<file path="config.mk">
export PLATFORM = asap7
export DESIGN_NAME = lcd_reg_display_flat
export DESIGN_NICKNAME = d
export VERILOG_FILES = /design/src/rtl/lcd_reg_display_if.sv /design/src/rtl/lcd_reg_display.sv /design/src/flat_wrapper.sv
export SDC_FILE = /design/constraint.sdc
export NUM_CORES = 1
export LEC_CHECK = 0
export ABC_AREA = 1
export BUFFER_PORTS_ARGS = -buffer_cell BUFx2_ASAP7_75t_R
export CORE_UTILIZATION = 40
export CORNER = BC
export CTS_CLUSTER_DIAMETER = 5
export DETAILED_ROUTE_END_ITERATION = 8
export PLACE_DENSITY = 0.64
export SLEW_MARGIN = 15
export SYNTH_ARGS = -nofsm -noshare
export SYNTH_HDL_FRONTEND = slang
export SYNTH_SLANG_ARGS = --single-unit
export TNS_END_PERCENT = 10
</file>
<file path="constraint.sdc">
# times in ps, capacitances in fF
create_clock -name clk -period 310 [get_ports clk]
set_input_delay 93 -clock clk [delete_from_list [all_inputs] [get_ports clk]]
set_output_delay 93 -clock clk [all_outputs]
set_load 2 [all_outputs]
</file>
<file path="src/rtl/lcd_reg_display_if.sv">
// Handshake bundle between the register-display sequencer and the
// character-LCD driver.
//   lcd_start     : level request, held high for the whole transaction
//   lcd_data      : DDRAM address (address phase) or ASCII character
//   lcd_loc_req   : 1 = transaction begins with an address set
//   lcd_done_tick : driver completion flag (only its rising edge matters)
// master = sequencer side, slave = driver side.
interface lcd_reg_display_if;
   logic       lcd_start;
   logic [7:0] lcd_data;
   logic       lcd_loc_req;
   logic       lcd_done_tick;

   modport master (
      output lcd_start,
      output lcd_data,
      output lcd_loc_req,
      input  lcd_done_tick
   );

   modport slave (
      input  lcd_start,
      input  lcd_data,
      input  lcd_loc_req,
      output lcd_done_tick
   );
endinterface

</file>
<file path="src/rtl/lcd_reg_display.sv">
// lcd_reg_display
// Sequencer in front of the character-LCD driver. Snapshots four 8-bit
// registers and renders each as "L:hh" on a 2x16 display, one character
// per driver transaction. reg0/reg1 go to row 0 (columns 0 and 5),
// reg2/reg3 to row 1. The first character of every field carries a
// DDRAM address; the driver sees the address first and the label
// character after LOC_SWITCH cycles.
// Ports:
//   clk, rst_n    : clock, synchronous active-low reset
//   reg0..reg3    : live register values
//   refresh_req   : 1-cycle pulse forcing a full redraw
//   lcd           : driver handshake (master modport)
//   busy          : high from frame start until frame_done
//   frame_done    : 1-cycle pulse after the 16th character completes
//   timeout_err   : sticky, set when any character hit TIMEOUT
module lcd_reg_display #(
   parameter int unsigned HOLD_TIME  = 500,
   parameter int unsigned INIT_WAIT  = 3200,
   parameter int unsigned LOC_SWITCH = 2 * HOLD_TIME + HOLD_TIME / 2,
   parameter int unsigned TIMEOUT    = 8000,
   parameter logic [31:0] LABELS     = "ABOP"
) (
   input  logic                    clk,
   input  logic                    rst_n,
   input  logic [7:0]              reg0,
   input  logic [7:0]              reg1,
   input  logic [7:0]              reg2,
   input  logic [7:0]              reg3,
   input  logic                    refresh_req,
   lcd_reg_display_if.master       lcd,
   output logic                    busy,
   output logic                    frame_done,
   output logic                    timeout_err
);

   // One counter serves INIT, the wait timeout and the address->char swap,
   // so it is sized for the largest of the three and never wraps.
   localparam int unsigned CMAX_A = (INIT_WAIT > TIMEOUT) ? INIT_WAIT : TIMEOUT;
   localparam int unsigned CMAX   = (CMAX_A > LOC_SWITCH) ? CMAX_A : LOC_SWITCH;
   localparam int unsigned CW     = $clog2(CMAX + 1);

   localparam logic [CW-1:0] INIT_LAST = CW'(INIT_WAIT - 1);
   localparam logic [CW-1:0] TO_CNT    = CW'(TIMEOUT);
   localparam logic [CW-1:0] LS_LAST   = CW'(LOC_SWITCH - 1);

   typedef enum logic [2:0] {
      S_INIT,
      S_IDLE,
      S_ISSUE,
      S_WAIT,
      S_DONE
   } state_t;

   state_t        state_q;
   logic [CW-1:0] cnt_q;
   logic [3:0]    ch_q;
   logic [31:0]   snap_q;
   logic          pending_q;
   logic          done_prev_q;
   logic          start_q;
   logic [7:0]    data_q;
   logic          loc_q;
   logic          busy_q;
   logic          frame_done_q;
   logic          timeout_err_q;

   logic [31:0]   regs_now;
   logic          done_edge;
   logic [7:0]    cur_char;
   logic [7:0]    cur_addr;
   logic          wait_end;

   // ASCII for one hex nibble, uppercase A-F.
   function automatic logic [7:0] hex_ascii(input logic [3:0] n);
      if (n < 4'd10) begin
         return 8'h30 + {4'h0, n};
      end
      return 8'h37 + {4'h0, n};
   endfunction

   // Character for position ch of the frame, taken from a register snapshot.
   function automatic logic [7:0] char_at(input logic [3:0] ch, input logic [31:0] snap);
      logic [7:0] val;
      logic [7:0] lab;
      logic [7:0] res;
      case (ch[3:2])
         2'd0:    begin val = snap[31:24]; lab = LABELS[31:24]; end
         2'd1:    begin val = snap[23:16]; lab = LABELS[23:16]; end
         2'd2:    begin val = snap[15:8];  lab = LABELS[15:8];  end
         default: begin val = snap[7:0];   lab = LABELS[7:0];   end
      endcase
      case (ch[1:0])
         2'd0:    res = lab;
         2'd1:    res = 8'h3A;
         2'd2:    res = hex_ascii(val[7:4]);
         default: res = hex_ascii(val[3:0]);
      endcase
      return res;
   endfunction

   // Set-DDRAM command byte for the start of field f.
   function automatic logic [7:0] field_addr(input logic [1:0] f);
      logic [7:0] a;
      a = 8'h80;
      if (f[1]) a = a | 8'h40;
      if (f[0]) a = a | 8'h05;
      return a;
   endfunction

   always_comb begin
      regs_now  = {reg0, reg1, reg2, reg3};
      done_edge = lcd.lcd_done_tick & ~done_prev_q;
      cur_char  = char_at(ch_q, snap_q);
      cur_addr  = field_addr(ch_q[3:2]);
      wait_end  = done_edge | (cnt_q == TO_CNT);
   end

   always_ff @(posedge clk) begin
      if (!rst_n) begin
         state_q       <= S_INIT;
         cnt_q         <= '0;
         ch_q          <= '0;
         snap_q        <= '0;
         pending_q     <= 1'b0;
         done_prev_q   <= 1'b0;
         start_q       <= 1'b0;
         data_q        <= '0;
         loc_q         <= 1'b0;
         busy_q        <= 1'b0;
         frame_done_q  <= 1'b0;
         timeout_err_q <= 1'b0;
      end else begin
         done_prev_q  <= lcd.lcd_done_tick;
         frame_done_q <= 1'b0;

         // The power-up draw is already queued during INIT, so a refresh there is dropped.
         if (refresh_req && (state_q != S_INIT)) begin
            pending_q <= 1'b1;
         end

         unique case (state_q)
            S_INIT: begin
               if (cnt_q == INIT_LAST) begin
                  cnt_q     <= '0;
                  pending_q <= 1'b1;
                  state_q   <= S_IDLE;
               end else begin
                  cnt_q <= cnt_q + 1'b1;
               end
            end

            S_IDLE: begin
               if (pending_q || (regs_now != snap_q)) begin
                  snap_q <= regs_now;
                  // A refresh arriving on the launch cycle is kept for one more frame.
                  if (!refresh_req) begin
                     pending_q <= 1'b0;
                  end
                  ch_q    <= '0;
                  busy_q  <= 1'b1;
                  state_q <= S_ISSUE;
               end
            end

            S_ISSUE: begin
               start_q <= 1'b1;
               cnt_q   <= '0;
               if (ch_q[1:0] == 2'd0) begin
                  loc_q  <= 1'b1;
                  data_q <= cur_addr;
               end else begin
                  loc_q  <= 1'b0;
                  data_q <= cur_char;
               end
               state_q <= S_WAIT;
            end

            S_WAIT: begin
               if (wait_end) begin
                  start_q <= 1'b0;
                  loc_q   <= 1'b0;
                  if (!done_edge) begin
                     timeout_err_q <= 1'b1;
                  end
                  if (ch_q == 4'd15) begin
                     frame_done_q <= 1'b1;
                     busy_q       <= 1'b0;
                     state_q      <= S_DONE;
                  end else begin
                     ch_q    <= ch_q + 1'b1;
                     state_q <= S_ISSUE;
                  end
               end else begin
                  cnt_q <= cnt_q + 1'b1;
                  // Address byte is replaced by the label once the driver has latched it.
                  if (loc_q && (cnt_q == LS_LAST)) begin
                     data_q <= cur_char;
                  end
               end
            end

            S_DONE: begin
               state_q <= S_IDLE;
            end

            default: begin
               state_q <= S_INIT;
            end
         endcase
      end
   end

   assign lcd.lcd_start   = start_q;
   assign lcd.lcd_data    = data_q;
   assign lcd.lcd_loc_req = loc_q;
   assign busy            = busy_q;
   assign frame_done      = frame_done_q;
   assign timeout_err     = timeout_err_q;

endmodule

</file>
<file path="src/flat_wrapper.sv">
// flat-port wrapper written by rule: the top's interface ports become plain ports
module lcd_reg_display_flat 
#(
   parameter int unsigned HOLD_TIME  = 500,
   parameter int unsigned INIT_WAIT  = 3200,
   parameter int unsigned LOC_SWITCH = 2 * HOLD_TIME + HOLD_TIME / 2,
   parameter int unsigned TIMEOUT    = 8000,
   parameter logic [31:0] LABELS     = "    "
)
  (clk, rst_n, reg0, reg1, reg2, reg3, refresh_req, busy, frame_done, timeout_err, lcd_lcd_start, lcd_lcd_data, lcd_lcd_loc_req, lcd_lcd_done_tick);
  lcd_reg_display_if lcd_i ();
  input  logic clk;
  input  logic rst_n;
  input  logic [7:0] reg0;
  input  logic [7:0] reg1;
  input  logic [7:0] reg2;
  input  logic [7:0] reg3;
  input  logic refresh_req;
  output logic busy;
  output logic frame_done;
  output logic timeout_err;
  output wire logic [$bits(lcd_i.lcd_start)-1:0] lcd_lcd_start;
  output wire logic [$bits(lcd_i.lcd_data)-1:0] lcd_lcd_data;
  output wire logic [$bits(lcd_i.lcd_loc_req)-1:0] lcd_lcd_loc_req;
  input wire logic [$bits(lcd_i.lcd_done_tick)-1:0] lcd_lcd_done_tick;
  assign lcd_lcd_start = lcd_i.lcd_start;
  assign lcd_lcd_data = lcd_i.lcd_data;
  assign lcd_lcd_loc_req = lcd_i.lcd_loc_req;
  assign lcd_i.lcd_done_tick = lcd_lcd_done_tick;
  lcd_reg_display #(.HOLD_TIME(HOLD_TIME), .INIT_WAIT(INIT_WAIT), .LOC_SWITCH(LOC_SWITCH), .TIMEOUT(TIMEOUT), .LABELS(LABELS)) u_core (.clk(clk), .rst_n(rst_n), .reg0(reg0), .reg1(reg1), .reg2(reg2), .reg3(reg3), .refresh_req(refresh_req), .lcd(lcd_i), .busy(busy), .frame_done(frame_done), .timeout_err(timeout_err));
endmodule
</file>
==> metrics.yaml, run 1 <==
cts_tree: "built"
cts_made_buffers: 9
initial_core_util_pct: 40.8
dp_hpwl_um: 993
tightest_slew_ps: 102
r2r-start: "u_core.cnt_q[11]"
critPathLaunchType: "register"
io_buffers: 48
power.leakage_nw: 49.0
holdCritStartpoint: "u_core.snap_q[6]"
final_nets: 629
fin_crit_sh_pct: 79.3
synth.distinct_cells: 33
grt_util_all_layers_pct: 6.97
wl_m4_um: 92
crit_type: "register to register"
synth-seq-cells: 67
wl_per_cell_um: 1.76
relSlewSlack_pct: 68.2
drive_gt1_share_pct: 32.4
fmax_mhz: 4070
outcome: "finished clean"
crit_buf_inv: 2
finalSetupTns_ps: 0
pwr-share-seq_pct: 45.3
grt_max_degree: 29
core_um2: 163
num-fill-cells: 857
clkPwrFrac_pct: 45.0
die_area_um2: 222
ir_drop_mv: 4.33
placementRows: 47
fp.dieH_um: 14.9
wl_m3_um: 571
final_max_slew_viol_count: 0
min-delay-path-class: "register to register"
vias: 4474
seq_area_frac_synth_pct: 29.3
critPathLaunch: "u_core.cnt_q[11]"
drv_cap: 0
ctsHoldBuffers: 0
routed_wl_um: 1220
gr-total-overflow: 0
arrival_ps: 287
switching_share_pct: 24.0
post_cts_resized: 0
grt_pass1_vias: 4245
syn_nets: 579
path_max_fanout: 11
synth_cells: 543
place_ws_ps: 30.2
grt_setup_unrepaired: "false"
n_antenna_cell: 0
fp.dieW_um: 14.9
drc: 0
drt_iter0_markers: 93
firstDrtPassIters: 3
hold_ws_ps: 40.1
setup_viol: 0
wl_m2_um: 522
p_int_mw: 0.549
cts-root-buf: "BUFx4"
final_common_cell: "INVx1"
place.gp.congestion: 0.535
rrSetupSlack_ps: 64
crit_chain: "INVx3 > AND4x1 > NAND2x1 > OAI21x1 > NOR2x2 > NOR2x2 > INVx2 > NAND2x1 > AND2x2 > AND2x2"
fin_ws_ps: 64.3
h-tree-depth: 3
cpPeakStageDelay_ps: 53
finClkSkew_ps: 3.49
io_pins: 49
place_area_um2: 72.3
ant_nets: 0
power_mw: 0.722
vias_per_cell: 6.47
area_growth_pct: 12.2
worst_ep_required_time_ps: 351
clock_path_buffers: 2
ys_warn_count: 1
stdcell_area_um2: 74.7
cp_slowest_cell: "DFFHQNx1"
powerDensity_nw_per_um2: 9660
clock-sinks: 67
clk_pin_slew_ps: 19
layout_common_cells: "INVx1, DFFHQNx1, NAND2x1, AOI21x1, NOR2x1"
period_needed_ps: 246
syn-mean-instance-area_um2: 0.123
synth_area_um2: 66.6
pwr-share-comb_pct: 9.8
switching_power_mw: 0.173
post-cts-setup-buffers: 0
hold_viol: 0
grt_pass1_wl_um: 2000
crit_family: "simple AND/OR/NAND/NOR gates"
end_kind: "register"
clkLatencyLatePin_ps: 48
power groups by stage:
stage	Clock (mW)	Combinational (mW)	Sequential, mW
2_1_floorplan	0	0.0512	0.339
3_3_place_gp	0	0.0701	0.339
3_5_place_dp	0	0.0705	0.339
4_1_cts	0.328	0.0707	0.327
5_1_grt	0.338	0.0735	0.326
6_report	0.324	0.0704	0.327
synth_stat cells (all sizes together):
| master | number | area share, % |
|---|---|---|
| BUF | 14 | 1.8 |
| INV | 77 | 5.3 |
| OR3 | 4 | 0.53 |
| OAI22 | 3 | 0.66 |
| OA21 | 26 | 4.0 |
| OR2 | 3 | 0.39 |
| XNOR2 | 11 | 2.6 |
| NOR2 | 59 | 8.3 |
| NOR3 | 3 | 0.72 |
| OA22 | 5 | 1.1 |
| AOI211 | 3 | 0.79 |
| OR4 | 1 | 0.15 |
| AO21 | 19 | 2.5 |
| NAND2 | 57 | 7.7 |
| OAI21 | 31 | 5.4 |
| AND3 | 19 | 2.5 |
| AOI22 | 6 | 1.3 |
| AOI21 | 54 | 9.5 |
| AND4 | 3 | 0.46 |
| AO22 | 1 | 0.20 |
| XOR2 | 27 | 6.5 |
| AND2 | 36 | 4.9 |
| NAND3 | 14 | 3.4 |
| DFFHQN | 67 | 29 |
path summary, 6_finish.rpt:
| check | endpoint | cells after the start |
|---|---|---|
| max | u_core.cnt_q[4] | 10 |
| max reg2reg | u_core.cnt_q[4] | 10 |
| min | u_core.snap_q[6] | 1 |
| min reg2reg | u_core.snap_q[6] | 1 |
kinds of logic (layout without fill, tap and decap cells):
| family | after synthesis | count (layout) | synth area share, % |
|---|---|---|---|
| xor+xnor | 38 | 38 | 9.15 |
| flops | 67 | 67 | 29.3 |
| compound gates | 148 | 148 | 25.4 |
| buf+inv | 91 | 146 | 7.05 |
| simple gates | 199 | 199 | 29.0 |
sequential cells by signal (all words and copies together), names as in the netlist:
signal	flops
u_core.snap_q	32
u_core.cnt_q	13
u_core.lcd.lcd_data	8
u_core.ch_q	4
u_core.state_q	3
u_core.busy	1
u_core.done_prev_q	1
u_core.frame_done	1
u_core.lcd.lcd_loc_req	1
u_core.lcd.lcd_start	1
u_core.pending_q	1
u_core.timeout_err	1
through the flow:
step	util, %	instances
final	45.8	692
after global routing	45.8	692
after CTS	45.8	692
after detailed placement	44.4	676
after global placement	44.4	676
after floorplan	-	543
cell type report:
class / count / area [um2] / area share [%]
Timing Repair Buffer: 53 / 4.17 / 5.58
Multi-Input combinational cell: 385 / 42.4 / 56.7
Inverter: 77 / 3.51 / 4.70
Sequential cell: 67 / 19.5 / 26.1
Clock buffer: 13 / 2.14 / 2.87
Tap cell: 94 / 2.74 / 3.67
Clock inverter: 3 / 0.248 / 0.332
metal layers:
layer,part of all wire [%],track usage (%)
M3,47,13.2
M7,0,0
M2,43,16.3
M6,0,0
M4,7.5,2.14
M5,2.6,2.48
Power figures use the tool's default switching activity.
==> inputs of run 2 (changes only) <==
==> constraint.sdc (replaced) <==
# times in ps, capacitances in fF
create_clock -name clk -period 250 [get_ports clk]
set_input_delay 75 -clock clk [delete_from_list [all_inputs] [get_ports clk]]
set_output_delay 75 -clock clk [all_outputs]
set_load 2 [all_outputs]
==> metrics.yaml, run 2 (synthesized netlist as in run 1, its figures left out) <==
outcome: "finished clean"
relSlewSlack_pct: 68.4
gr-total-overflow: 0
largest_reg_flops: 32
clock_path_buffers: 2
cts_tree: "built"
switching_share_pct: 28.0
io_buffers: 48
num-fill-cells: 865
drv_cap: 0
clock-sinks: 67
end_kind: "register"
cts-root-buf: "BUFx4"
p_int_mw: 0.610
drc: 0
drt_iter0_markers: 62
firstDrtPassIters: 3
die_area_um2: 222
layout_common_cells: "INVx1, DFFHQNx1, NAND2x1, AOI21x1, NOR2x1"
dpl.cell_count: 700
min-delay-path-class: "input pin to register"
period_needed_ps: 228
initial_core_util_pct: 40.8
clkLatencyLatePin_ps: 49
h-tree-depth: 3
wl_per_cell_um: 1.76
crit_type: "register to register"
setup_viol: 0
ir_drop_mv: 3.18
final_common_cell: "INVx1"
pwr-share-comb_pct: 11.3
post_cts_resized: 0
routed_wl_um: 1260
crit_family: "simple AND/OR/NAND/NOR gates"
clkPwrFrac_pct: 41.0
crit_buf_inv: 3
final_max_slew_viol_count: 0
crit_chain: "INVx3 > NOR2x2 > INVx1 > OAI21x1 > NOR2x1 > INVx1 > AND2x2 > AOI21x1 > NAND2x1 > AOI21x1 > NOR2x1"
power.leakage_nw: 50.8
powerDensity_nw_per_um2: 11000
tightest_slew_ps: 101
vias_per_cell: 6.36
finalSetupTns_ps: 0
place.gp.congestion: 0.568
place_area_um2: 74.5
grt_max_degree: 29
critPathLaunchType: "register"
place_ws_ps: -7.94
fmax_mhz: 4380
area_growth_pct: 15.5
regMostFlops: "u_core.snap_q"
grt_setup_unrepaired: "false"
fp.dieH_um: 14.9
clk_pin_slew_ps: 21
pwr-share-seq_pct: 47.7
hold_viol: 0
finClkSkew_ps: 3.87
final_nets: 653
worst_ep_required_time_ps: 290
cts_made_buffers: 9
io_pins: 49
arrival_ps: 268
grt_pass1_vias: 4410
fin_cells: 716
utilization_pct: 47.2
ant_nets: 0
fin_crit_sh_pct: 91.3
post-cts-setup-buffers: 0
grt_util_all_layers_pct: 7.18
switching_power_mw: 0.237
n_antenna_cell: 0
path_max_fanout: 6
ctsHoldBuffers: 0
placementRows: 47
cp_slowest_cell: "DFFHQNx1"
grt_pass1_wl_um: 2080
fp.dieW_um: 14.9
vias: 4553
dp_hpwl_um: 1030
drive_gt1_share_pct: 35.0
stdcell_area_um2: 76.9
cpPeakStageDelay_ps: 59
fin_ws_ps: 21.8
core_um2: 163
run 2: cell count changes in the layout (fill, tap and decap cells not counted), sizes merged:
cell,before,now
INV,80,81
BUF,66,87
CKINVDC,0,2
run 2: power by group through the flow:
| stage | logic, mW | registers [mW] | clock network, mW |
|---|---|---|---|
| 6_report | 0.0957 | 0.404 | 0.348 |
| 5_1_grt | 0.0998 | 0.404 | 0.364 |
| 4_1_cts | 0.0961 | 0.404 | 0.351 |
| 3_5_place_dp | 0.0958 | 0.421 | 0 |
| 3_3_place_gp | 0.0952 | 0.421 | 0 |
| 2_1_floorplan | 0.0635 | 0.420 | 0 |
run 2: worst paths after layout:
check        depth (start not counted)              start  slack (ps)                     end
min                                  2  lcd_lcd_done_tick          39      u_core.done_prev_q
max reg2reg                         11     u_core.ch_q[3]          22  u_core.lcd.lcd_data[6]
min reg2reg                          1   u_core.snap_q[6]          41        u_core.snap_q[6]
max                                 11     u_core.ch_q[3]          22  u_core.lcd.lcd_data[6]
run 2: stage by stage:
stage | power, mW | hold WS [ps]
floorplan | 0.484 | 38.7
global placement | 0.516 | 39.8
detailed placement | 0.516 | 41.3
CTS | 0.852 | 38.2
global route | 0.868 | 36.6
finish | 0.847 | 38.8
run 2: layer usage:
layer / track usage (%) / wire (um)
M2: 17.4 / 563
M3: 13.5 / 584
M4: 1.86 / 79
M5: 2.19 / 34
M6: 0 / 0
M7: 0 / 0
run 2: final cells by class:
cell class | count | area (um2) | area share, %
tap | 94 | 2.74 | 3.56
inverter | 77 | 3.51 | 4.57
clock inverter | 6 | 1.05 | 1.36
clock buffer | 10 | 1.36 | 1.76
sequential | 67 | 19.5 | 25.4
timing repair buffer | 77 | 6.33 | 8.23
multi-input combinational | 385 | 42.4 | 55.1
